## src/rtl/kbd_pkg.sv

```systemverilog
// rtl/kbd_pkg.sv - shared constants and frame check for the PS/2 keyboard buffer
package kbd_pkg;

    localparam int FIFO_DEPTH_DEF  = 8;
    localparam int TIMEOUT_CYC_DEF = 50000;
    localparam int FRAME_BITS      = 11;
    localparam int READY_BIT       = 8;
    localparam int OVF_BIT         = 9;
    localparam int KEY_W           = 32;

    typedef logic [7:0] scan_code_t;

    // sr holds {parity, d7..d0, start} after ten shifts; stop is the eleventh bit.
    function automatic logic frame_ok(input logic [9:0] sr, input logic stop);
        return (sr[0] == 1'b0) && stop && (^sr[9:1]);
    endfunction

endpackage

```

## src/rtl/kbd_fifo.sv

```systemverilog
// rtl/kbd_fifo.sv - synchronous scan-code FIFO with push/pop and combinational head
module kbd_fifo #(
    parameter int DEPTH = 8,
    parameter int W     = 8
) (
    input  logic         clk,
    input  logic         clrn,
    input  logic         push,
    input  logic [W-1:0] push_data,
    input  logic         pop,
    output logic         full,
    output logic         empty,
    output logic [W-1:0] head
);

    localparam int AW = $clog2(DEPTH);

    logic [W-1:0]  mem [DEPTH];
    logic [AW-1:0] rd_ptr;
    logic [AW-1:0] wr_ptr;
    logic [AW:0]   count;
    logic          do_pop;
    logic          do_push;

    assign full    = (count == (AW+1)'(DEPTH));
    assign empty   = (count == '0);
    // A pop frees the slot, so a push into a full FIFO is still taken when paired with a pop.
    assign do_pop  = pop & ~empty;
    assign do_push = push & (~full | do_pop);
    assign head    = empty ? '0 : mem[rd_ptr];

    always_ff @(posedge clk) begin
        if (do_push) begin
            mem[wr_ptr] <= push_data;
        end
    end

    always_ff @(posedge clk or negedge clrn) begin
        if (!clrn) begin
            rd_ptr <= '0;
            wr_ptr <= '0;
            count  <= '0;
        end else begin
            if (do_push) begin
                wr_ptr <= wr_ptr + AW'(1);
            end
            if (do_pop) begin
                rd_ptr <= rd_ptr + AW'(1);
            end
            case ({do_push, do_pop})
                2'b10:   count <= count + (AW+1)'(1);
                2'b01:   count <= count - (AW+1)'(1);
                default: count <= count;
            endcase
        end
    end

endmodule

```

## src/rtl/ps2_kbd_buffer.sv

```systemverilog
// rtl/ps2_kbd_buffer.sv - PS/2 frame receiver feeding a CPU-readable scan-code FIFO
module ps2_kbd_buffer
    import kbd_pkg::*;
#(
    parameter int FIFO_DEPTH  = FIFO_DEPTH_DEF,
    parameter int TIMEOUT_CYC = TIMEOUT_CYC_DEF
) (
    input  logic              clk,
    input  logic              clrn,
    input  logic              ps2_clk,
    input  logic              ps2_data,
    input  logic              read_key,
    output logic [KEY_W-1:0]  key_data,
    output logic              ready,
    output logic              overflow
);

    localparam int              IDLE_W   = $clog2(TIMEOUT_CYC + 1);
    localparam logic [IDLE_W-1:0] IDLE_MAX = IDLE_W'(TIMEOUT_CYC);
    localparam logic [3:0]      LAST_BIT = 4'(FRAME_BITS - 1);

    logic [2:0]        clk_sync;
    logic [2:0]        data_sync;
    logic              fall;
    logic [9:0]        shift_reg;
    logic [3:0]        bit_cnt;
    logic [IDLE_W-1:0] idle_cnt;
    logic              push_pend;
    scan_code_t        push_byte;
    logic              read_key_q;
    logic              pop_edge;
    logic              full;
    logic              empty;
    scan_code_t        head;
    logic              drop;
    logic              overflow_q;

    always_ff @(posedge clk or negedge clrn) begin
        if (!clrn) begin
            clk_sync  <= 3'b111;
            data_sync <= 3'b111;
        end else begin
            clk_sync  <= {clk_sync[1:0], ps2_clk};
            data_sync <= {data_sync[1:0], ps2_data};
        end
    end

    assign fall = (clk_sync[2:1] == 2'b10);

    always_ff @(posedge clk or negedge clrn) begin
        if (!clrn) begin
            shift_reg <= '0;
            bit_cnt   <= '0;
            idle_cnt  <= '0;
            push_pend <= 1'b0;
            push_byte <= '0;
        end else begin
            push_pend <= 1'b0;
            if (fall) begin
                idle_cnt <= '0;
                if (bit_cnt == LAST_BIT) begin
                    push_pend <= frame_ok(shift_reg, data_sync[2]);
                    push_byte <= shift_reg[8:1];
                    bit_cnt   <= '0;
                end else begin
                    shift_reg <= {data_sync[2], shift_reg[9:1]};
                    bit_cnt   <= bit_cnt + 4'd1;
                end
            end else begin
                if (idle_cnt != IDLE_MAX) begin
                    idle_cnt <= idle_cnt + IDLE_W'(1);
                end
                // A keyboard that stops mid-frame must not corrupt the next one.
                if ((bit_cnt != 4'd0) && (idle_cnt == IDLE_MAX)) begin
                    bit_cnt <= '0;
                end
            end
        end
    end

    always_ff @(posedge clk or negedge clrn) begin
        if (!clrn) begin
            read_key_q <= 1'b0;
            overflow_q <= 1'b0;
        end else begin
            read_key_q <= read_key;
            if (drop) begin
                overflow_q <= 1'b1;
            end else if (pop_edge) begin
                overflow_q <= 1'b0;
            end
        end
    end

    assign pop_edge = read_key & ~read_key_q;
    assign drop     = push_pend & full & ~pop_edge;

    kbd_fifo #(
        .DEPTH (FIFO_DEPTH),
        .W     (8)
    ) u_fifo (
        .clk       (clk),
        .clrn      (clrn),
        .push      (push_pend),
        .push_data (push_byte),
        .pop       (pop_edge),
        .full      (full),
        .empty     (empty),
        .head      (head)
    );

    assign ready    = ~empty;
    assign overflow = overflow_q;

    always_comb begin
        key_data            = '0;
        key_data[7:0]       = head;
        key_data[READY_BIT] = ready;
        key_data[OVF_BIT]   = overflow_q;
    end

endmodule

```

## config.mk

```make
export PLATFORM = ihp-sg13g2
export DESIGN_NAME = ps2_kbd_buffer
export DESIGN_NICKNAME = d
export VERILOG_FILES = /design/src/rtl/kbd_pkg.sv /design/src/rtl/kbd_fifo.sv /design/src/rtl/ps2_kbd_buffer.sv
export SDC_FILE = /design/constraint.sdc
export NUM_CORES = 1
export LEC_CHECK = 0
export BUFFER_PORTS_ARGS = -buffer_cell sg13g2_buf_2
export CAP_MARGIN = 15
export CORE_MARGIN = 20
export CORE_UTILIZATION = 55
export DETAILED_ROUTE_END_ITERATION = 12
export PLACE_DENSITY = 0.77
export SYNTH_ARGS = -nofsm -noshare
export SYNTH_HDL_FRONTEND = slang
export SYNTH_SLANG_ARGS = --single-unit
export TNS_END_PERCENT = 50
```

## constraint.sdc

```tcl
create_clock -name clk -period 1.2 [get_ports clk]
set_input_delay 0.12 -clock clk [delete_from_list [all_inputs] [get_ports clk]]
set_output_delay 0.12 -clock clk [all_outputs]
set_load 0.03 [all_outputs]
```

==> results.json, run 1 <==
{
  "path_buf_inv": 2,
  "dr.pass1.iters": 4,
  "ant_nets": 0,
  "crit_required_ns": 1.08,
  "fin_ws_ns": -0.0891,
  "yosysTopAreaCell": "dfrbpq_1",
  "synth_warnings": 1,
  "leakagePower_nw": 469,
  "drt-wirelength-per-cell_um": 25.9,
  "path_clk_slew_ns": 0.03,
  "drv_cap": 0,
  "cpMostUsedCell": "buf_8",
  "crit_family": "multiplexers",
  "final_nets": 630,
  "startpoint": "u_fifo.rd_ptr[1]",
  "max_slew_margin_pct": 90.7,
  "skew_ns": 0.00668,
  "critPathLaunchType": "register",
  "synth_most_common_cell": "dfrbpq_1",
  "drv_fanout": 1,
  "rrSetupSlack_ns": 0.06,
  "area_growth_pct": 23.3,
  "worstRegToRegCells": 5,
  "synthCells": 477,
  "fillers": 795,
  "r2r_start": "u_fifo.count[2]",
  "synth.avg_cell_area_um2": 22.3,
  "post-route-drc-count": 0,
  "grt_use_metal4_pct": 0.0429,
  "clock_sinks": 121,
  "slowest_delay_ns": 0.25,
  "die_area_um2": 32100,
  "path_class": "reg -> out",
  "vias": 3613,
  "crit_cells": 5,
  "core_um2": 18900,
  "cts_root_buffer": "buf_8",
  "die_y_um": 179,
  "antenna_cells": 0,
  "rows": 36,
  "outcome": "finished, violations left",
  "antenna_found_initial": 0,
  "endpoint": "key_data[4]",
  "cp_max_fo": 6,
  "utilization_pct": 69.5,
  "largest_reg_flops": 64,
  "drive_gt1_share_pct": 18.3,
  "worst_ep_arrival_time_ns": 1.17,
  "failed_checks": "fanout limit, setup timing",
  "portBuffers": 16,
  "dp_hpwl_um": 11100,
  "area.sequential_um2": 5930,
  "drt_iter0_markers": 167,
  "grt_usage_pct": 7.26,
  "hold_viol": 0,
  "grt_overflow": 0,
  "finalMaxSlewViolations": 0,
  "netlist_area_um2": 10600,
  "hold_class": "in -> async",
  "grt_use_metal3_pct": 10.9,
  "setup_viol": 8,
  "critPathSlowestCell": "mux4_1",
  "tns_ns": -0.475,
  "htreeDepth": 5,
  "multiInputGateArea_um2": 4040,
  "io-pin-count": 39,
  "gp_congestion": 0.531,
  "synth.distinct_cells": 35,
  "power_density_nw_per_um2": 1080,
  "ys_top_cells_by_count": "dfrbpq_1, mux2_1, buf_1, nor2_1, xnor2_1",
  "tightest_slew_ns": 0.232,
  "grt_setup_unrepaired": "yes",
  "period_needed_ns": 1.29,
  "path_cells": "buf_8 > mux4_1 > nand2b_1 > a21oi_2 > buf_8",
  "r2r-end": "u_fifo.mem[2][4]",
  "synth-main-ff-cell": "dfrbpq_1",
  "end_kind": "primary output",
  "grt_max_degree": 17,
  "cts_tree": "built",
  "grt_pass1_vias": 3905,
  "cts_made_buffers": 49,
  "grt.busiest_layer": "Metal2",
  "worstSkewPairLatency_ns": 0.36,
  "synthTopCellsByArea": "dfrbpq_1, mux2_1, mux4_1, xnor2_1, buf_1",
  "grtUsagemetal2_pct": 19.0,
  "post-route-period-util_pct": 107,
  "die_x_um": 179,
  "synth_top_area_share_pct": 55.8,
  "ctsLongestPathBuffers": 3,
  "route.final.wire_length_um": 16300,
  "ys_seq_area_share_pct": 55.8,
  "ys_ff_latch": 121,
  "grt_pass1_wl_um": 26300,
  "tapCellCount": 0,
  "via_per_inst": 5.73,
  "max_freq_mhz": 776,
  "ir_drop_v": 0.0166,
  "start_util_pct": 56.3
}
-- kinds of logic after synthesis --
group,count (synthesis),share of synthesized area [%]
DFF,121,55.8
other,2,0.137
xor gates and xnor gates,29,3.96
AOI/OAI and AO/OA,30,2.81
and+or+nand+nor,117,10.7
muxes,99,19.9
buffers and inverters,79,6.74
-- layer usage --
| metal | part of all wire [%] | wire length [um] |
|---|---|---|
| Metal5 | 0 | 0 |
| Metal4 | 1.5 | 252 |
| Metal3 | 41 | 6730 |
| Metal2 | 57 | 9360 |
-- placed cells by master, fill, tap and decap left out, types with 5 or more instances in the layout --
master / netlist / final
a21oi_2: 1 / 8
nand2_2: 1 / 5
tiehi: 1 / 64
buf_8: 3 / 46
buf_2: 10 / 15
nor2_1: 25 / 25
buf_1: 38 / 38
nand2_1: 21 / 17
dfrbpq_1: 121 / 118
nand4_1: 8 / 8
mux2_1: 83 / 83
nor2b_1: 6 / 6
buf_4: 14 / 9
inv_1: 14 / 20
buf_16: 0 / 16
nor4_2: 8 / 9
xnor2_1: 25 / 25
tielo: 1 / 22
nand2b_1: 14 / 14
o21ai_1: 6 / 6
mux4_1: 16 / 16
nand3_1: 9 / 9
nor3_1: 8 / 8
a21oi_1: 16 / 9
-- final cells by class --
| class | instances | area share, % |
|---|---|---|
| sequential | 121 | 45.2 |
| multi-input combinational | 275 | 30.8 |
| clock buffer | 49 | 11.5 |
| timing repair buffer | 78 | 6.85 |
| tie | 86 | 4.76 |
| inverter | 14 | 0.595 |
| clock inverter | 7 | 0.291 |
-- through the flow --
stage / cells / hold slack, ns / setup WS, ns / area [um2] / total power, mW
floorplan: 561 / 0.152 / 0.167 / 11200 / 8.13
global placement: 566 / 0.184 / 0.0621 / 11200 / 8.43
detailed placement: 566 / 0.184 / -0.0304 / 11200 / 8.46
CTS: 628 / 0.00913 / -0.105 / 12900 / 14.1
global route: 630 / 0.00273 / -0.151 / 13100 / 14.6
finish: 630 / 0.0249 / -0.0891 / 13100 / 14.1
-- worst min-delay path by stage --
stage	from	endpoint	slack [ns]	cells after the start
5_1_grt	clrn	push_byte[1]	0.003	1
2_1_floorplan	read_key	read_key_q	0.15	0
3_5_place_dp	clk_sync[0]	clk_sync[1]	0.18	0
3_3_place_gp	clk_sync[0]	clk_sync[1]	0.18	0
4_1_cts	clrn	push_byte[1]	0.009	1
6_report	clrn	push_byte[1]	0.02	1
-- what timing repair did --
item / in CTS / in global routing
resized for setup: 20 / 27
pin swaps: 3 / 6
hold endpoints to repair: 3 / 0
setup buffers: 3 / 2
hold buffers: 3 / 0
endpoints found under the setup margin: 11 / 37
-- worst register-to-register path: cells and delay by family, from the launching register on --
family        cells  stage delay (ns)
buf+inv           1             0.16
flops             1             0.19
simple gates      3             0.49
mux               1             0.18
-- power breakdown --
part           switching [mW]  total, mW  internal, mW
Combinational           0.933       2.25          1.32
Sequential              0.298       6.40          6.10
Clock                    1.54       5.50          3.96
Total                    2.77       14.1          11.4
(Power assumes the default switching activity.)
==> inputs of run 2 (changes only) <==
--- a/config.mk
+++ b/config.mk
@@ -7,6 +7,7 @@
 export LEC_CHECK = 0
 export BUFFER_PORTS_ARGS = -buffer_cell sg13g2_buf_2
 export CAP_MARGIN = 15
+export CORE_ASPECT_RATIO = 2
 export CORE_MARGIN = 20
 export CORE_UTILIZATION = 55
 export DETAILED_ROUTE_END_ITERATION = 12
==> results.json, run 2 (synthesis gave the netlist of run 1 again) <==
{
  "rows": 51,
  "path_clk_slew_ns": 0.02,
  "outcome": "finished, violations left",
  "drt-wirelength-per-cell_um": 27.4,
  "multiInputGateArea_um2": 4030,
  "dr.pass1.iters": 4,
  "grt_pass1_vias": 3874,
  "drv_cap": 0,
  "antenna_found_initial": 0,
  "p_sw_mw": 2.82,
  "grt_setup_unrepaired": "yes",
  "cts_made_buffers": 49,
  "ctsLongestPathBuffers": 3,
  "grt_pass1_wl_um": 27100,
  "final_cell_mix": "dfrbpq_1, mux2_1, tiehi, buf_8, buf_1",
  "portBuffers": 16,
  "mostFrequentLayoutCell": "dfrbpq_1",
  "power_density_nw_per_um2": 1070,
  "fillers": 770,
  "dp_hpwl_um": 12600,
  "crit_required_ns": 1.08,
  "start_util_pct": 56.3,
  "drt_iter0_markers": 225,
  "end_kind": "primary output",
  "cts_tree": "built",
  "drv_fanout": 1,
  "fin_cells": 639,
  "critPathLaunchType": "register",
  "pwr-share-comb_pct": 16.0,
  "fin_area_um2": 13200,
  "power_frac_seq_pct": 45.2,
  "area.sequential_um2": 5930,
  "p_int_mw": 11.4,
  "cp_max_fo": 8,
  "vias": 3703,
  "skew_ns": 0.00571,
  "antenna_cells": 0,
  "via_per_inst": 5.79,
  "path_class": "reg -> out",
  "power_frac_clock_pct": 38.8,
  "hold_class": "reg -> reg",
  "max_slew_margin_pct": 87.7,
  "hold_viol": 0,
  "area_growth_pct": 24.3,
  "leakagePower_nw": 468,
  "post-route-drc-count": 0,
  "clock_sinks": 121,
  "place_inst": 569,
  "die_area_um2": 32700,
  "tightest_slew_ns": 0.309,
  "grt_usage_pct": 7.56,
  "route.final.wire_length_um": 17500,
  "io-pin-count": 39,
  "setup_viol": 12,
  "gp_congestion": 0.516,
  "grt_overflow": 0,
  "finalMaxSlewViolations": 0,
  "die_y_um": 237,
  "cts_root_buffer": "buf_8",
  "worstSkewPairLatency_ns": 0.36,
  "ant_nets": 0,
  "ir_drop_v": 0.0105,
  "htreeDepth": 5,
  "core_um2": 18900,
  "failed_checks": "fanout limit, setup timing",
  "tns_ns": -0.801,
  "largest_reg_flops": 64,
  "fin_ws_ns": -0.0985,
  "place_area_um2": 11300,
  "worst_ep_arrival_time_ns": 1.18,
  "final_nets": 639,
  "sw_frac_of_total_pct": 19.9,
  "post-route-period-util_pct": 108,
  "period_needed_ns": 1.30,
  "grt_max_degree": 17,
  "max_freq_mhz": 770,
  "die_x_um": 138,
  "drive_gt1_share_pct": 18.0,
  "tapCellCount": 0,
  "whs_ns": 0.191
}
==> run 2: cell count changes in the layout (fill, tap and decap cells not counted), moves of 2 or more <==
cell,change
nand2_1,+4
nand2_2,-4
buf_2,+3
buf_1,+4
buf_4,-2
buf_8,+3
==> run 2: cell type report <==
class,instances,share of cell area [%]
clock buffer,49,11.4
clock inverter,7,0.288
inverter,14,0.577
multi-input combinational,275,30.5
sequential,121,44.9
tie,86,4.72
timing repair buffer,87,7.66
==> run 2: per-stage QoR <==
step	util (%)	worst slack [ns]	total power [mW]
floorplan	-	0.167	8.13
global placement	59.7	0.0170	8.46
detailed placement	59.8	-0.0299	8.53
CTS	69.4	-0.121	14.2
global route	70.0	-0.175	14.6
finish	70.0	-0.0985	14.2
==> run 2: routing by layer <==
| metal | share of wire [%] | global-route usage, % | vias to the layer above | wire length [um] |
|---|---|---|---|---|
| Metal5 | 0.034 | 0 | - | 6 |
| Metal3 | 33 | 8.62 | 75 | 5690 |
| Metal4 | 2.5 | 0.174 | 2 | 437 |
| Metal2 | 65 | 23.6 | 1656 | 11400 |
| Metal1 | - | - | 1970 | - |
==> run 2: final timing paths <==
check | from | to | slack (ns) | cells past startpoint
max in group asynchronous | clrn | shift_reg[5] | 0.28 | 5
worst min register to register | data_sync[1] | data_sync[2] | 0.19 | 0
worst min-delay path | data_sync[1] | data_sync[2] | 0.19 | 0
worst max register to register | u_fifo.count[2] | u_fifo.mem[1][3] | -0.02 | 7
min in group asynchronous | clrn | shift_reg[1] | 0.35 | 2
worst max-delay path | u_fifo.rd_ptr[1] | key_data[0] | -0.1 | 5
==> run 2: power by group through the flow <==
stage / combinational [mW] / sequential, mW / clock (mW)
after floorplan: 1.85 / 6.27 / 0
after global placement: 2.05 / 6.41 / 0
after detailed placement: 2.09 / 6.44 / 0
after CTS: 2.25 / 6.43 / 5.53
after global routing: 2.41 / 6.48 / 5.73
final: 2.27 / 6.42 / 5.51
==> run 2: timing repair <==
action | CTS | global route
hold buffers | 4 | 0
endpoints found under the hold margin | 5 | 0
endpoints found under the setup margin | 13 | 55
pin swaps | 1 | 3
resized for setup | 34 | 13
setup buffers | 4 | 6
==> run 2: critical path, cell delays in order (launching register included) <==
cell and delay (ns):
dfrbpq_2 0.21, buf_8 0.11, mux4_1 0.23, nand2_1 0.08
a21oi_2 0.07, buf_4 0.12
==> inputs of run 3 (changes only) <==
--- a/config.mk
+++ b/config.mk
@@ -12,6 +12,7 @@
 export CORE_UTILIZATION = 55
 export DETAILED_ROUTE_END_ITERATION = 12
 export PLACE_DENSITY = 0.77
+export REMOVE_ABC_BUFFERS = 1
 export SYNTH_ARGS = -nofsm -noshare
 export SYNTH_HDL_FRONTEND = slang
 export SYNTH_SLANG_ARGS = --single-unit
==> results.json, run 3 (synthesis gave the netlist of run 1 again) <==
{
  "outcome": "finished, violations left",
  "failed_checks": "fanout limit, setup timing",
  "hold_class": "reg -> reg",
  "skew_ns": 0.0120,
  "ir_drop_v": 0.0243,
  "via_per_inst": 5.86,
  "end_kind": "primary output",
  "htreeDepth": 5,
  "final_cell_mix": "dfrbpq_1, mux2_1, tiehi, buf_8, buf_1",
  "r2r-end": "u_fifo.mem[2][6]",
  "drt-wirelength-per-cell_um": 26.8,
  "tns_ns": -0.443,
  "worstSkewPairLatency_ns": 0.37,
  "min_to": "clk_sync[1]",
  "setup_viol": 8,
  "drv_fanout": 1,
  "start_util_pct": 56.3,
  "worst_ep_arrival_time_ns": 1.17,
  "grt_pass1_wl_um": 26500,
  "dr.pass1.iters": 4,
  "tightest_slew_ns": 0.253,
  "vias": 3703,
  "rrSetupSlack_ns": 0.02,
  "die_x_um": 138,
  "path_class": "reg -> out",
  "die_area_um2": 32700,
  "largest_reg_flops": 64,
  "grt_setup_unrepaired": "yes",
  "ant_nets": 0,
  "utilization_pct": 69.6,
  "critPathLaunchType": "register",
  "cp_max_fo": 6,
  "max_freq_mhz": 773,
  "gp_congestion": 0.530,
  "whs_path_depth": 0,
  "grt_overflow": 0,
  "fin_total_pwr_mw": 14.3,
  "grt_usage_pct": 7.38,
  "r2r_start": "read_key_q",
  "cts_root_buffer": "buf_8",
  "fin_ws_ns": -0.0936,
  "core_um2": 18900,
  "final_nets": 632,
  "die_y_um": 237,
  "mostFrequentLayoutCell": "dfrbpq_1",
  "rows": 51,
  "drt_iter0_markers": 195,
  "io-pin-count": 39,
  "post-route-drc-count": 0,
  "area_growth_pct": 23.7,
  "tapCellCount": 0,
  "cts_tree": "built",
  "antenna_cells": 0,
  "drive_gt1_share_pct": 18.2,
  "drv_cap": 0,
  "post-route-period-util_pct": 108,
  "path_clk_slew_ns": 0.03,
  "hold_viol": 0,
  "max_slew_margin_pct": 89.9,
  "ctsLongestPathBuffers": 3,
  "min_from": "clk_sync[0]",
  "crit_required_ns": 1.08,
  "leakagePower_nw": 477,
  "finalMaxSlewViolations": 0,
  "grt_pass1_vias": 3872,
  "cts_made_buffers": 49,
  "whs_ns": 0.190,
  "grt_max_degree": 17,
  "route.final.wire_length_um": 16900,
  "dp_hpwl_um": 12200,
  "portBuffers": 16,
  "worstRegToRegCells": 7,
  "antenna_found_initial": 0,
  "clock_sinks": 121,
  "period_needed_ns": 1.29,
  "power_density_nw_per_um2": 1090
}
-- run 3: final cells by class --
| type | count | area (um2) |
|---|---|---|
| inverter | 14 | 81.6 |
| multi-input combinational | 275 | 4030 |
| tie | 86 | 624 |
| fill | 745 | 5730 |
| sequential | 121 | 5940 |
| timing repair buffer | 80 | 934 |
| clock buffer | 49 | 1500 |
| clock inverter | 7 | 38.1 |
-- run 3: repair_timing --
item	in CTS	in global routing
pin swaps	3	7
endpoints found under the setup margin	10	23
gates cloned	0	0
resized for setup	15	27
hold endpoints to repair	6	0
hold buffers	4	0
setup buffers	1	4
-- run 3: worst max path at each step --
stage | endpoint | cells after the start | slack (ns) | from
after CTS | key_data[7] | 5 | -0.09 | u_fifo.rd_ptr[1]
after floorplan | u_fifo.count[1] | 4 | -0.28 | u_fifo.count[2]
final | key_data[6] | 5 | -0.09 | u_fifo.rd_ptr[1]
after detailed placement | u_fifo.mem[1][5] | 6 | 0.08 | read_key_q
after global routing | key_data[6] | 5 | -0.15 | u_fifo.rd_ptr[1]
after global placement | u_fifo.mem[1][5] | 6 | 0.10 | read_key_q
-- run 3: per-stage QoR --
step,std cells,area [um2],setup WS (ns)
after global routing,632,13100,-0.149
after CTS,628,13000,-0.0936
final,632,13100,-0.0936
after detailed placement,567,11300,0.0757
after floorplan,496,10600,-0.282
after global placement,567,11300,0.103
-- run 3: layer usage --
metal | GRT usage (%) | routed length, um
Metal2 | 22.4 | 10600
Metal3 | 8.94 | 5800
Metal4 | 0.0869 | 531
Metal5 | 0 | 0
-- run 3: power by group --
part           switching, mW  total [mW]  internal, mW
Clock                   1.52        5.48          3.96
Sequential             0.337        6.45          6.11
Combinational          0.991        2.36          1.37
-- run 3: worst max-delay path, cell delays in order, from the launching register on --
cell      delay (ns)
dfrbpq_2        0.20
buf_8           0.10
mux4_1          0.23
nand2_2         0.07
a21oi_2         0.11
buf_8           0.10
